### config.mk
export PLATFORM = asap7
export DESIGN_NAME = kbd_spi_matrix
export DESIGN_NICKNAME = d
export VERILOG_FILES = /design/src/rtl/kbd_spi_matrix.sv
export SDC_FILE = /design/constraint.sdc
export NUM_CORES = 1
export LEC_CHECK = 0
export ABC_AREA = 1
export BUFFER_PORTS_ARGS = -buffer_cell BUFx4_ASAP7_75t_R
export CORE_ASPECT_RATIO = 2
export CORE_UTILIZATION = 66
export CORNER = BC
export DETAILED_ROUTE_END_ITERATION = 7
export GPL_ROUTABILITY_DRIVEN = 0
export PLACE_DENSITY_LB_ADDON = 0.12
export SYNTH_ARGS = -nofsm -noshare
export SYNTH_HDL_FRONTEND = slang
export SYNTH_SLANG_ARGS = --single-unit
### constraint.sdc
# times in ps, capacitances in fF
create_clock -name CLK_14MHZ -period 292 [get_ports CLK_14MHZ]
set_input_delay 73 -clock CLK_14MHZ [delete_from_list [all_inputs] [get_ports CLK_14MHZ]]
set_output_delay 73 -clock CLK_14MHZ [all_outputs]
set_load 1 [all_outputs]
### src/rtl/kbd_spi_matrix.sv
// kbd_spi_matrix: SPI-slave receiver for the 48-bit keyboard/joystick frame feeding the ZX port #FE key matrix and Kempston port #1F.
// Optional build macro KBD_WATCHDOG_EN adds a no-frame timeout that releases all keys and clears the joystick.
module kbd_spi_matrix #(
  parameter int FRAME_BITS = 48
`ifdef KBD_WATCHDOG_EN
  , parameter int TIMEOUT_CYCLES = 1400000
`endif
) (
  input  logic       CLK_14MHZ,
  input  logic       CPU_RESET,
  input  logic       KBD_CLK,
  input  logic       KBD_CS,
  input  logic       KBD_DI,
  input  logic [7:0] A_HI,
  output logic [4:0] KD,
  output logic [7:0] JOY,
  output logic       FRAME_STROBE,
  output logic       FRAME_ERR
);
  logic [2:0]            clk_sync_q, cs_sync_q;
  logic [1:0]            di_sync_q;
  logic                  clk_rise, cs_fall, cs_rise, commit, wd_clr;
  logic [FRAME_BITS-1:0] shift_q, shift_d;
  logic [5:0]            cnt_q, cnt_d;
  logic [39:0]           mat_q, mat_d;
  logic [7:0]            joy_q, joy_d;
  logic                  strobe_q, err_q;

  // Two-flop synchronisers on all SPI pins; the third CLK/CS flop is the edge-detect history
  always_ff @(posedge CLK_14MHZ or negedge CPU_RESET) begin
    if (!CPU_RESET) begin
      clk_sync_q <= 3'b000;
      cs_sync_q  <= 3'b111;
      di_sync_q  <= 2'b00;
    end else begin
      clk_sync_q <= {clk_sync_q[1:0], KBD_CLK};
      cs_sync_q  <= {cs_sync_q[1:0], KBD_CS};
      di_sync_q  <= {di_sync_q[0], KBD_DI};
    end
  end

  // A clock rise counts only while CS is low in the synchronised domain, so a coincident CS rise masks it
  assign clk_rise = clk_sync_q[1] & ~clk_sync_q[2] & ~cs_sync_q[1];
  assign cs_fall  = ~cs_sync_q[1] & cs_sync_q[2];
  assign cs_rise  = cs_sync_q[1] & ~cs_sync_q[2];
  assign commit   = cs_rise & (cnt_q == 6'(FRAME_BITS));

`ifdef KBD_WATCHDOG_EN
  logic [20:0] wd_q, wd_d;
  logic        wd_hit;
  assign wd_hit = wd_q == 21'(TIMEOUT_CYCLES);
  assign wd_clr = wd_hit & ~commit;
  // Watchdog counts cycles since the last commit and parks at the limit
  always_comb wd_d = commit ? 21'd0 : wd_hit ? wd_q : wd_q + 21'd1;
  // Watchdog register
  always_ff @(posedge CLK_14MHZ or negedge CPU_RESET) begin
    if (!CPU_RESET) wd_q <= 21'd0;
    else wd_q <= wd_d;
  end
`else
  assign wd_clr = 1'b0;
`endif

  // Shift new bits in at the top so the first received bit ends up at index 0; commit inverts into the active-low matrix
  always_comb begin
    shift_d = clk_rise ? {di_sync_q[1], shift_q[FRAME_BITS-1:1]} : shift_q;
    cnt_d   = cs_fall ? 6'd0 : (clk_rise && cnt_q != 6'd63) ? cnt_q + 6'd1 : cnt_q;
    mat_d   = commit ? ~shift_q[39:0] : wd_clr ? '1 : mat_q;
    joy_d   = commit ? shift_q[40 +: 8] : wd_clr ? 8'h00 : joy_q;
  end

  // Frame state registers and the one-cycle commit/discard pulses
  always_ff @(posedge CLK_14MHZ or negedge CPU_RESET) begin
    if (!CPU_RESET) begin
      shift_q  <= '0;
      cnt_q    <= 6'd0;
      mat_q    <= '1;
      joy_q    <= 8'h00;
      strobe_q <= 1'b0;
      err_q    <= 1'b0;
    end else begin
      shift_q  <= shift_d;
      cnt_q    <= cnt_d;
      mat_q    <= mat_d;
      joy_q    <= joy_d;
      strobe_q <= commit;
      err_q    <= cs_rise & ~commit;
    end
  end

  // Each low address line selects a half-row; selected rows AND together column by column
  always_comb begin
    KD = 5'h1F;
    for (int r = 0; r < 8; r++) KD = A_HI[r] ? KD : KD & mat_q[r*5 +: 5];
  end

  assign JOY          = joy_q;
  assign FRAME_STROBE = strobe_q;
  assign FRAME_ERR    = err_q;
endmodule

==> results by group, run 1 <==
Cells and area
  – # fillers: about 570
  – Design area: 89.7 µm²
  – Fraction of layout cells with a size suffix above 1: roughly 18%
  – FF+latch area: around 42 µm²
  – Post-Layout Cell Count: 691
  – Multi-input logic area: around 32 µm²
  – Utilization after layout: between 70% and 80%
  – # nets final: approximately 590
  – Number of diodes: 0
  – Layout area overhead: 13.4%

Global routing
  – Gr usage total: 9.05%
  – Grt total ovfl: 0
  – First-pass GRT wire length: about 2.0 mm
  – Vias in the first global route: about 4000
  – Largest net degree at the start of global routing: approximately 50

Die
  – Die W: between 9 and 10 µm
  – Ports: 28
  – DIE AREA: 170 µm²
  – Initial Util: roughly 67%
  – Die height: roughly 17 µm
  – Core area: 118 µm²
  – Rows: 57

Yosys
  – Simple-Gate Fraction of Synth Area: 21.1%
  – Number of synthesis warnings: 1
  – Post-synth ARST share: between 90% and 100%
  – Adder-Cell Fraction of Synth Area: 0%
  – Cell with the most instances after synthesis: DFFASRHQNx1
  – XOR/XNOR Fraction of Synth Area: less than 1%
  – Synthesized flop and latch total: between 100 and 150
  – Main synth FF type: DFFASRHQNx1
  – Synth Cell Area: slightly below 80 µm²
  – Sequential-to-total area share from yosys stat: roughly 54%
  – Post-synth top area cell: DFFASRHQNx1
  – Top cells by count, synth: 112 x DFFASRHQNx1, 55 x NAND3x1, 51 x OAI21x1, 40 x AOI21x1
  – Compound-Gate Fraction of Synth Area: between 10% and 20%
  – Mapped Cells: between 400 and 500
  – Netlist cell types: 28
  – Area share of the largest cell type after synthesis: between 50% and 60%
  – Top cells by area, synth: DFFASRHQNx1 54%, NAND3x1 11%, OAI21x1 7.5%, AOI21x1 5.9%, AND2x2 4.1%
  – Avg Synthesized Cell Area: ~0.18 µm²
  – Largest family of logic cells by synthesized area: simple AND/OR/NAND/NOR gates

Routing
  – M4 wire length: roughly 93 µm
  – M3 wire length: approximately 660 µm
  – DR WL/cell: between 1.5 and 2 µm
  – Residual DRC count: 0
  – First DRT Iteration DRCs: 90
  – DRT M2 WL: between 400 and 500 µm
  – Vias per cell: approximately 6.4
  – Drt pass-1 iters: 3
  – Post-DRT Antenna Nets: 0
  – Final wirelength: about 1.2 mm
  – Vias after detailed routing: approximately 4400

STA
  – Setup WS post-layout: 51.6 ps
  – RSZ-0062 raised after global routing: no
  – Setup TNS: 0 ps
  – Clock skew: around 4.1 ps
  – Final Hold Fails: 0
  – Measured slew at the worst slew-check pin: between 100 and 150 ps
  – Hold WS: 25.0 ps
  – Final Setup Violations: 0
  – Max Fclk: 4160 MHz
  – Fin. max-slew vios: 0
  – Final period util: around 82%
  – Slew HR: between 50% and 60%
  – Fin crit period: between 200 and 250 ps

Clock tree
  – Max Root-Sink Buffers: 2
  – Cts bufs inserted: 9
  – Clock sink count: 112
  – Clock-pin slew on the worst setup and hold paths: about 23 ps
  – Root Buffer: BUFx4
  – Hold_buf cts: 0
  – Post-CTS resize count: 0
  – TritonCTS clock tree: built
  – Number of setup buffers added after CTS: 0
  – H-tree Lvls: 3
  – Worst-Skew Late Latency: 49 ps

Power
  – Total power: approximately 1.1 mW
  – Max rail drop VDD: roughly 5.9 mV
  – Reg power frac: 52.5%
  – Power Internal: about 0.71 mW
  – Combinational share of power: a little over a fifth
  – Leakage: about 39 nW
  – Clock power frac: a little over a quarter
  – Sw Ratio: between 30% and 40%
  – Pwr Density: about 13000 nW/µm²
  – Psw: between 0.4 and 0.5 mW

Setup path
  – Worst path buffer plus inverter count: 3
  – Arr. time, crit path: about 170 ps
  – Startpoint types: input port
  – CP cell instances: BUFx4 > INVx1 > AOI22x1 > AND4x1 > BUFx4
  – Most numerous cell on the critical path: BUFx4
  – Worst-path fanout max: 5
  – Setup Crit Path Kind: input port to output port
  – Worst path required time: roughly 220 ps
  – CP max stage delay: roughly 23 ps
  – Slowest-stage cell, CP: AND4x1
  – CP top delay family: buffers and inverters
  – CP endpoint kind: output port

Placement
  – Placed cells: just under 700
  – Dpl cell area: slightly below 90 µm²
  – Port bufs: 27
  – Pre-CTS WS: between 50 and 60 ps
  – HPWL after DPL: roughly 900 µm

Flow run
  – Max-cap viol count: 0

Worst hold path
  – Hold Crit Class: input port to register

Status
  – Status: completed
[cells by family after synthesis]
group,after synthesis
AND/OR/NAND/NOR,135
AO/OA/AOI/OAI,123
XOR/XNOR,1
buffers and inverters,67
flip-flops,112
other,1
[registers in the layout, indices dropped and copies added, names as in the netlist]
signal	count
di_sync_q	2
clk_sync_q	3
cnt_q	6
FRAME_ERR	1
JOY	8
cs_sync_q	3
mat_q	40
FRAME_STROBE	1
shift_q	48
[final timing paths]
path | depth (start not counted) | slack (ps) | end | from
hold / removal | 1 | 25 | cs_sync_q[0] | KBD_CS
setup reg to reg | 6 | 73 | cnt_q[2] | cs_sync_q[1]
max in group asynchronous | 2 | 174 | mat_q[11] | CPU_RESET
min in group asynchronous | 1 | 38 | FRAME_STROBE | CPU_RESET
hold reg to reg | 1 | 32 | cs_sync_q[1] | cs_sync_q[0]
setup / recovery | 5 | 52 | KD[4] | A_HI[1]
[layout by cell type, fill, tap and decap left out, types with 2 or more instances in the layout]
master       Yosys  final
NAND2x2          3      3
AOI22x1         20     20
NAND3x1         55     55
BUFx4            0     36
BUFx6f           4      3
INVx1           37     37
OAI21x1         51     51
AO21x1          11     11
TIEHIx1          1    112
INVx2            2      2
AOI21x1         40     40
BUFx2           10      2
NAND2x1         12     12
NOR2x2           4      4
DFFASRHQNx1    112    112
AND4x1           6      5
BUFx3            8      9
AND2x2          37     37
NOR2x1          13     13
INVx4            1      2
[power by group through the flow]
stage	registers [mW]	clock network (mW)	logic, mW
final	0.599	0.300	0.241
after global routing	0.604	0.317	0.252
after CTS	0.599	0.303	0.240
after detailed placement	0.613	0	0.240
after global placement	0.612	0	0.237
after floorplan	0.602	0	0.241
[final cells by class]
type	instances	area share (%)
inverter	40	2.03
tie	112	5.46
timing repair buffer	39	4.44
clock buffer	13	1.64
tap	114	3.71
multi-input combinational	259	35.2
sequential	112	47.3
clock inverter	2	0.179
[routing by layer]
metal  track usage [%]  vias up  part of all wire [%]
M1                   -     1619                     -
M2                20.6     2535                    35
M3                19.5      252                    55
M4                1.78       28                   7.7
M5                2.39        0                   2.2
M6                   0        0                     0
M7                   0        -                     0
No activity file was read; power rests on OpenSTA's default activity.
==> run 2: changes to the inputs <==
--- a/config.mk
+++ b/config.mk
@@ -8,7 +8,7 @@
 export ABC_AREA = 1
 export BUFFER_PORTS_ARGS = -buffer_cell BUFx4_ASAP7_75t_R
 export CORE_ASPECT_RATIO = 2
-export CORE_UTILIZATION = 66
+export CORE_UTILIZATION = 55
 export CORNER = BC
 export DETAILED_ROUTE_END_ITERATION = 7
 export GPL_ROUTABILITY_DRIVEN = 0
==> constraint.sdc (replaced) <==
# times in ps, capacitances in fF
create_clock -name CLK_14MHZ -period 205 [get_ports CLK_14MHZ]
set_input_delay 51.25 -clock CLK_14MHZ [delete_from_list [all_inputs] [get_ports CLK_14MHZ]]
set_output_delay 51.25 -clock CLK_14MHZ [all_outputs]
set_load 1 [all_outputs]
==> run 2 against run 1 <==
Effect of this change:
- the run now ends with setup timing unresolved
- sequential power up 43%
- power up 45%
- worst setup slack lost 61 ps
- largest cell class unchanged
==> results by group, run 2 (same netlist as run 1, synthesis figures left out) <==
Routing
  – Vias per cell: 6.18 (-3.7%)
  – DRT M2 WL: 434 µm (+2.8%)
  – Vias after detailed routing: 4517 (+1.9%)
  – First DRT Iteration DRCs: 85 (-5.6%)
  – M3 wire length: 766 µm (+16%)
  – Residual DRC count: 0 (unchanged)
  – Drt pass-1 iters: 4 (+1)
  – Final wirelength: 1.33 mm (+11%)
  – DR WL/cell: 1.82 µm (+4.8%)
  – Post-DRT Antenna Nets: 0 (unchanged)
  – M4 wire length: 59 µm (-37%)

Setup path
  – Worst path required time: 154 ps (-65 ps)
  – Worst-path fanout max: 2 (-3)
  – Slowest-stage cell, CP: DFFASRHQNx1
  – CP max stage delay: 56 ps (+33 ps)
  – Arr. time, crit path: 163 ps (-4 ps)
  – CP cell instances: AOI22x1 > AND4x1 > BUFx4f
  – CP endpoint kind: output port
  – Startpoint types: register
  – Setup Crit Path Kind: register to output port

STA
  – Fin crit period: roughly 210 ps
  – Max Fclk: 4660 MHz
  – Fin. max-slew vios: 0 (unchanged)
  – Setup WS post-layout: -9.43 ps (-61.1 ps)
  – RSZ-0062 raised after global routing: yes
  – Measured slew at the worst slew-check pin: 76.5 ps (-62.5 ps)
  – Final period util: 105%
  – Clock skew: 4.86 ps (+0.812 ps)
  – Final Setup Violations: 5 (+5)
  – Final Hold Fails: 0 (unchanged)
  – Slew HR: 76.1% (+20 points)

Cells and area
  – Commonest non-fill, non-tap cells in the layout: 112 x DFFASRHQNx1, 112 x TIEHIx1, 55 x NAND3x1
  – Max FFs per register: 48 (unchanged)
  – Number of diodes: 0 (unchanged)
  – # nets final: 615 (+4.9%)
  – Post-Layout Cell Count: 731 (+5.8%)
  – Biggest register: shift_q
  – Layout area overhead: 18.2%
  – Design area: 93.5 µm² (+4.2%)
  – Fraction of layout cells with a size suffix above 1: 22.4% (+4.0 points)

Global routing
  – Largest net degree at the start of global routing: 49 (-3.9%)
  – Vias in the first global route: 4298 (+6.4%)
  – First-pass GRT wire length: 2.20 mm (+9.6%)
  – Gr usage total: 8.71% (-0.34 points)
  – Grt total ovfl: 0 (unchanged)

Die
  – Rows: 62 (+8.8%)
  – Die W: 10.5 µm (+7.6%)
  – Core area: 141 µm² (+19%)
  – Ports: 28 (unchanged)
  – Initial Util: 56.0% (-11 points)
  – Die height: 19.0 µm (+8.4%)
  – DIE AREA: 199 µm² (+17%)

Clock tree
  – Clock sink count: 112 (unchanged)
  – Root Buffer: BUFx4
  – Worst-Skew Late Latency: 52 ps (+3 ps)
  – H-tree Lvls: 3 (unchanged)
  – TritonCTS clock tree: built
  – Cts bufs inserted: 9 (unchanged)
  – Max Root-Sink Buffers: 2 (unchanged)
  – Clock-pin slew on the worst setup and hold paths: 24 ps (about the same)

Power
  – Leakage: 44.3 nW (+13%)
  – Max rail drop VDD: 6.58 mV (+11%)
  – Pwr Density: 17700 nW/µm² (+40%)

Status
  – Violated checks: setup timing
  – Status: finished, violations left

Worst hold path
  – Hold Crit Class: input port to asynchronous set/reset pin

Placement
  – Port bufs: 27 (unchanged)
  – Dpl cell area: 89.6 µm² (+1.8%)
  – HPWL after DPL: 1000 µm (+12%)
  – Placed cells: 693 (+2.5%)
  – Pre-CTS WS: 6.21 ps (-47.4 ps)

Flow run
  – Max-cap viol count: 0 (unchanged)
[run 2: changes by cell type in the layout (fill, tap and decap cells not counted), sizes merged]
cell,before,now
BUF,52,78
CKINVDC,0,1
INV,42,45
[run 2: where the power goes]
part | switching (mW) | total [mW] | internal (mW) | leakage [nW]
clock network | 0.294 | 0.447 | 0.153 | 1.33
registers | 0.127 | 0.854 | 0.728 | 12.4
logic | 0.239 | 0.358 | 0.119 | 30.6
total | 0.659 | 1.66 | 0.999 | 44.3
[run 2: final cells by class]
class | count | area [µm²]
Inverter | 40 | 1.82
Fill cell | 708 | 47.6
Clock inverter | 6 | 0.831
Tie cell | 112 | 4.90
Sequential cell | 112 | 42.5
Timing Repair Buffer | 68 | 7.19
Clock buffer | 10 | 1.09
Multi-Input combinational cell | 259 | 31.6
Tap cell | 124 | 3.62
[run 2: what timing repair did]
| item | CTS | global route |
|---|---|---|
| cloned | 0 | 0 |
| setup buffers | 17 | 2 |
| endpoints found under the hold margin | 1 | 2 |
| setup endpoints to repair | 5 | 5 |
| resized for setup | 4 | 1 |
| pin swaps | 7 | 3 |
| hold buffers | 1 | 2 |
[run 2: final timing paths]
path / start / end / slack (ps) / depth (start not counted)
max: mat_q[1] / KD[1] / -9 / 3
min: CPU_RESET / shift_q[9] / 7 / 1
max reg2reg: cs_sync_q[1] / shift_q[10] / 15 / 5
min reg2reg: clk_sync_q[0] / clk_sync_q[1] / 32 / 1
max in group asynchronous: CPU_RESET / mat_q[36] / 130 / 2
min in group CLK_14MHZ: KBD_DI / di_sync_q[0] / 13 / 2
[run 2: critical path, delay by kind of cell, from the launching register on]
family	cells	cell delay, ps
DFF	1	56
buffers and inverters	1	13
AOI/OAI and AO/OA	1	17
and+or+nand+nor	1	25
[run 2: layer usage]
metal	vias to the layer above	global-route usage (%)	part of all wire (%)
M2	2630	17.4	33
M7	-	0	0
M5	0	4.38	5.3
M4	41	1.71	4.4
M6	0	0	0
M3	168	19.1	58
M1	1678	-	-
[run 2: stage by stage]
step	power, mW	TNS [ps]	utilization (%)	hold WS [ps]
global placement	1.23	0	63.5	31.2
global route	1.71	-54.7	66.3	4.21
CTS	1.67	-34.7	66.0	0.411
detailed placement	1.23	0	63.5	31.7
floorplan	1.20	0	-	25.5
finish	1.66	-30.2	66.3	7.33
==> run 3: changes to the inputs <==
--- a/config.mk
+++ b/config.mk
@@ -5,7 +5,6 @@
 export SDC_FILE = /design/constraint.sdc
 export NUM_CORES = 1
 export LEC_CHECK = 0
-export ABC_AREA = 1
 export BUFFER_PORTS_ARGS = -buffer_cell BUFx4_ASAP7_75t_R
 export CORE_ASPECT_RATIO = 2
 export CORE_UTILIZATION = 55
==> run 3 against run 2 <==
Effect of this change:
- the run still ends with setup timing unresolved
- power fell by 11%
- worst hold slack improved by 6.8 ps
- critical path depth rose by 1
- worst setup slack got worse by 3.4 ps
- global-route usage fell by 0.33 points
- cell count fell by 4.1%
- core utilization rose by 1.5 points
- via count fell by 7.1%
- register-to-register slack got worse by 8 ps
- synthesized cell count fell by 6.8%
- cell area fell by 8.3%
- area after synthesis fell by 11%
- highest routed layer unchanged
==> results by group, run 3 <==
Yosys
  – Main synth FF type: DFFASRHQNx1
  – Top cells by count, synth: 112 x DFFASRHQNx1, 49 x AND2x2, 49 x AOI21x1, 35 x NAND2x1, 32 x OA21x2
  – Number of synthesis warnings: 1 (unchanged)
  – Netlist cell types: 29 (+3.6%)
  – Synth Cell Area: 70.6 µm² (-11%)
  – Post-synth top area cell: DFFASRHQNx1
  – Avg Synthesized Cell Area: 0.173 µm² (-4.1%)
  – Top cells by area, synth: DFFASRHQNx1 60%, AOI21x1 8.1%, AND2x2 6.1%, OA21x2 4.6%, NAND2x1 4.3%
  – Mapped Cells: 409 (-6.8%)
  – Synthesized flop and latch total: 112 (unchanged)
  – Area share of the largest cell type after synthesis: 60.1% (+6.4 points)
  – Sequential-to-total area share from yosys stat: 60.1% (+6.4 points)
  – Cell with the most instances after synthesis: DFFASRHQNx1
  – Post-synth ARST share: 100% (unchanged)

Cells and area
  – Design area: 85.7 µm² (-8.3%)
  – Max FFs per register: 48 (unchanged)
  – Layout area overhead: 21.3%
  – Post-Layout Cell Count: 701 (-4.1%)
  – Biggest register: shift_q
  – Fraction of layout cells with a size suffix above 1: 29.7% (+7.3 points)
  – # nets final: 591 (-3.9%)
  – Commonest non-fill, non-tap cells in the layout: 112 x DFFASRHQNx1, 112 x TIEHIx1, 49 x AND2x2, 49 x AOI21x1, 35 x NAND2x1
  – # fillers: 701 (-0.99%)
  – Number of diodes: 0 (unchanged)

STA
  – Slew HR: 72.9% (-3.2 points)
  – Fin crit period: 218 ps (+3.41 ps)
  – Clock skew: 4.44 ps (-0.428 ps)
  – Final Setup Violations: 5 (unchanged)
  – Hold WS: 14.1 ps (+6.76 ps)
  – RSZ-0062 raised after global routing: yes
  – Final period util: 106% (+1.7 points)
  – Fin. max-slew vios: 0 (unchanged)
  – Setup WS post-layout: -12.8 ps (-3.41 ps)
  – Measured slew at the worst slew-check pin: 86.7 ps (+10.3 ps)
  – Max Fclk: 4590 MHz (-1.6%)
  – Final Hold Fails: 0 (unchanged)

Routing
  – Post-DRT Antenna Nets: 0 (unchanged)
  – M3 wire length: 618 µm (-19%)
  – Residual DRC count: 0 (unchanged)
  – DRT M2 WL: 439 µm (+1.2%)
  – First DRT Iteration DRCs: 74 (-13%)
  – Drt pass-1 iters: 4 (unchanged)
  – Vias per cell: 5.99 (-3.1%)
  – Final wirelength: 1.16 mm (-13%)
  – DR WL/cell: 1.65 µm (-9.4%)
  – Vias after detailed routing: 4198 (-7.1%)
  – M4 wire length: 72 µm (+22%)

Power
  – Max rail drop VDD: 4.51 mV (-31%)
  – Leakage: 41.8 nW (-5.6%)
  – Total power: 1.48 mW (-11%)
  – Pwr Density: 17200 nW/µm² (-2.9%)

Clock tree
  – TritonCTS clock tree: built
  – Max Root-Sink Buffers: 2 (unchanged)
  – H-tree Lvls: 3 (unchanged)
  – Clock-pin slew on the worst setup and hold paths: 24 ps (about the same)
  – Cts bufs inserted: 9 (unchanged)
  – Root Buffer: BUFx4
  – Worst-Skew Late Latency: 50 ps (-2 ps)
  – Clock sink count: 112 (unchanged)

Global routing
  – Gr usage total: 8.38% (-0.33 points)
  – First-pass GRT wire length: 1.92 mm (-13%)
  – Largest net degree at the start of global routing: 49 (unchanged)
  – Grt total ovfl: 0 (unchanged)
  – Vias in the first global route: 3934 (-8.5%)

Placement
  – Dpl cell area: 82.4 µm² (-8.0%)
  – HPWL after DPL: 837 µm (-16%)
  – Port bufs: 27 (unchanged)
  – Placed cells: 669 (-3.5%)

Die
  – Initial Util: 55.8% (-0.21 points)
  – DIE AREA: 180 µm² (-9.1%)
  – Rows: 59 (-4.8%)
  – Die height: 18.0 µm (-4.9%)
  – Ports: 28 (unchanged)
  – Die W: 10.0 µm (-4.4%)
  – Core area: 126 µm² (-10%)

Status
  – Status: finished, violations left
  – Violated checks: setup timing

Setup path
  – Startpoint types: register
  – Worst path required time: 154 ps (about the same)
  – Worst-path fanout max: 2 (unchanged)
  – Setup Crit Path Kind: register to output port
  – CP endpoint kind: output port
  – Arr. time, crit path: 167 ps (+3 ps)

Flow run
  – Max-cap viol count: 0 (unchanged)

Worst hold path
  – Hold Crit Class: input port to register
==> run 3: area by class of cell <==
cell class | instances | area, µm² | area share [%]
Inverter | 29 | 1.30 | 1.51
Clock inverter | 3 | 0.277 | 0.323
Tap cell | 118 | 3.44 | 4.02
Timing Repair Buffer | 68 | 6.90 | 8.05
Clock buffer | 13 | 1.47 | 1.72
Multi-Input combinational cell | 246 | 24.9 | 29.1
Tie cell | 112 | 4.90 | 5.72
Sequential cell | 112 | 42.5 | 49.6
==> run 3: cell families (layout without fill, tap and decap cells) <==
family	count (synthesis)	after routing	share of synthesized area (%)
and+or+nand+nor	122	122	15.3
other	1	112	0.0619
AOI/OAI and AO/OA	124	124	19.9
DFF	112	112	60.1
buffers and inverters	50	113	4.54
==> run 3: report_power, final <==
part / switching (mW) / total [mW] / leakage (nW) / internal [mW]
Sequential: 0.104 / 0.849 / 12.6 / 0.744
Clock: 0.265 / 0.448 / 1.36 / 0.183
Combinational: 0.0979 / 0.180 / 27.9 / 0.0816
Total: 0.468 / 1.48 / 41.8 / 1.01
==> run 3: final timing paths <==
check	start	to	slack [ps]	cells after the start
max	mat_q[20]	KD[0]	-13	4
min in group asynchronous	CPU_RESET	shift_q[37]	15	1
max in group asynchronous	CPU_RESET	cnt_q[2]	108	3
min reg2reg	cs_sync_q[0]	cs_sync_q[1]	31	1
min	KBD_DI	di_sync_q[0]	14	2
max reg2reg	cnt_q[5]	mat_q[31]	7	5
==> run 3: what timing repair did <==
action                                  CTS  global route
gates cloned                              0             0
hold buffers                              0             3
pin swaps                                11             7
setup buffers                            11             2
hold endpoints to repair                  0             3
resized for setup                         5             2
endpoints found under the setup margin    5             6
==> run 3: per-layer routing <==
layer / up-vias / GRT usage [%] / part of all wire, %
M2: 2429 / 19.7 / 38
M6: 0 / 0 / 0
M7: - / 0 / 0
M3: 167 / 17.1 / 53
M5: 0 / 2.48 / 2.3
M4: 20 / 1.96 / 6.2
M1: 1582 / - / -
==> run 3: through the flow <==
stage / worst slack [ps] / setup TNS [ps] / utilization (%)
finish: -12.8 / -55.1 / 67.7
global route: -19.7 / -87.9 / 67.7
CTS: -14.9 / -65.4 / 67.4
detailed placement: 4.00 / 0 / 65.2
global placement: 4.78 / 0 / 65.2
floorplan: 16.8 / 0 / -
==> run 3: critical path, stage by stage, from the launching register on <==
cell	delay, ps
DFFASRHQNx1	49
AO22x1	22
AO221x1	24
NOR2x1	9
BUFx4f	13
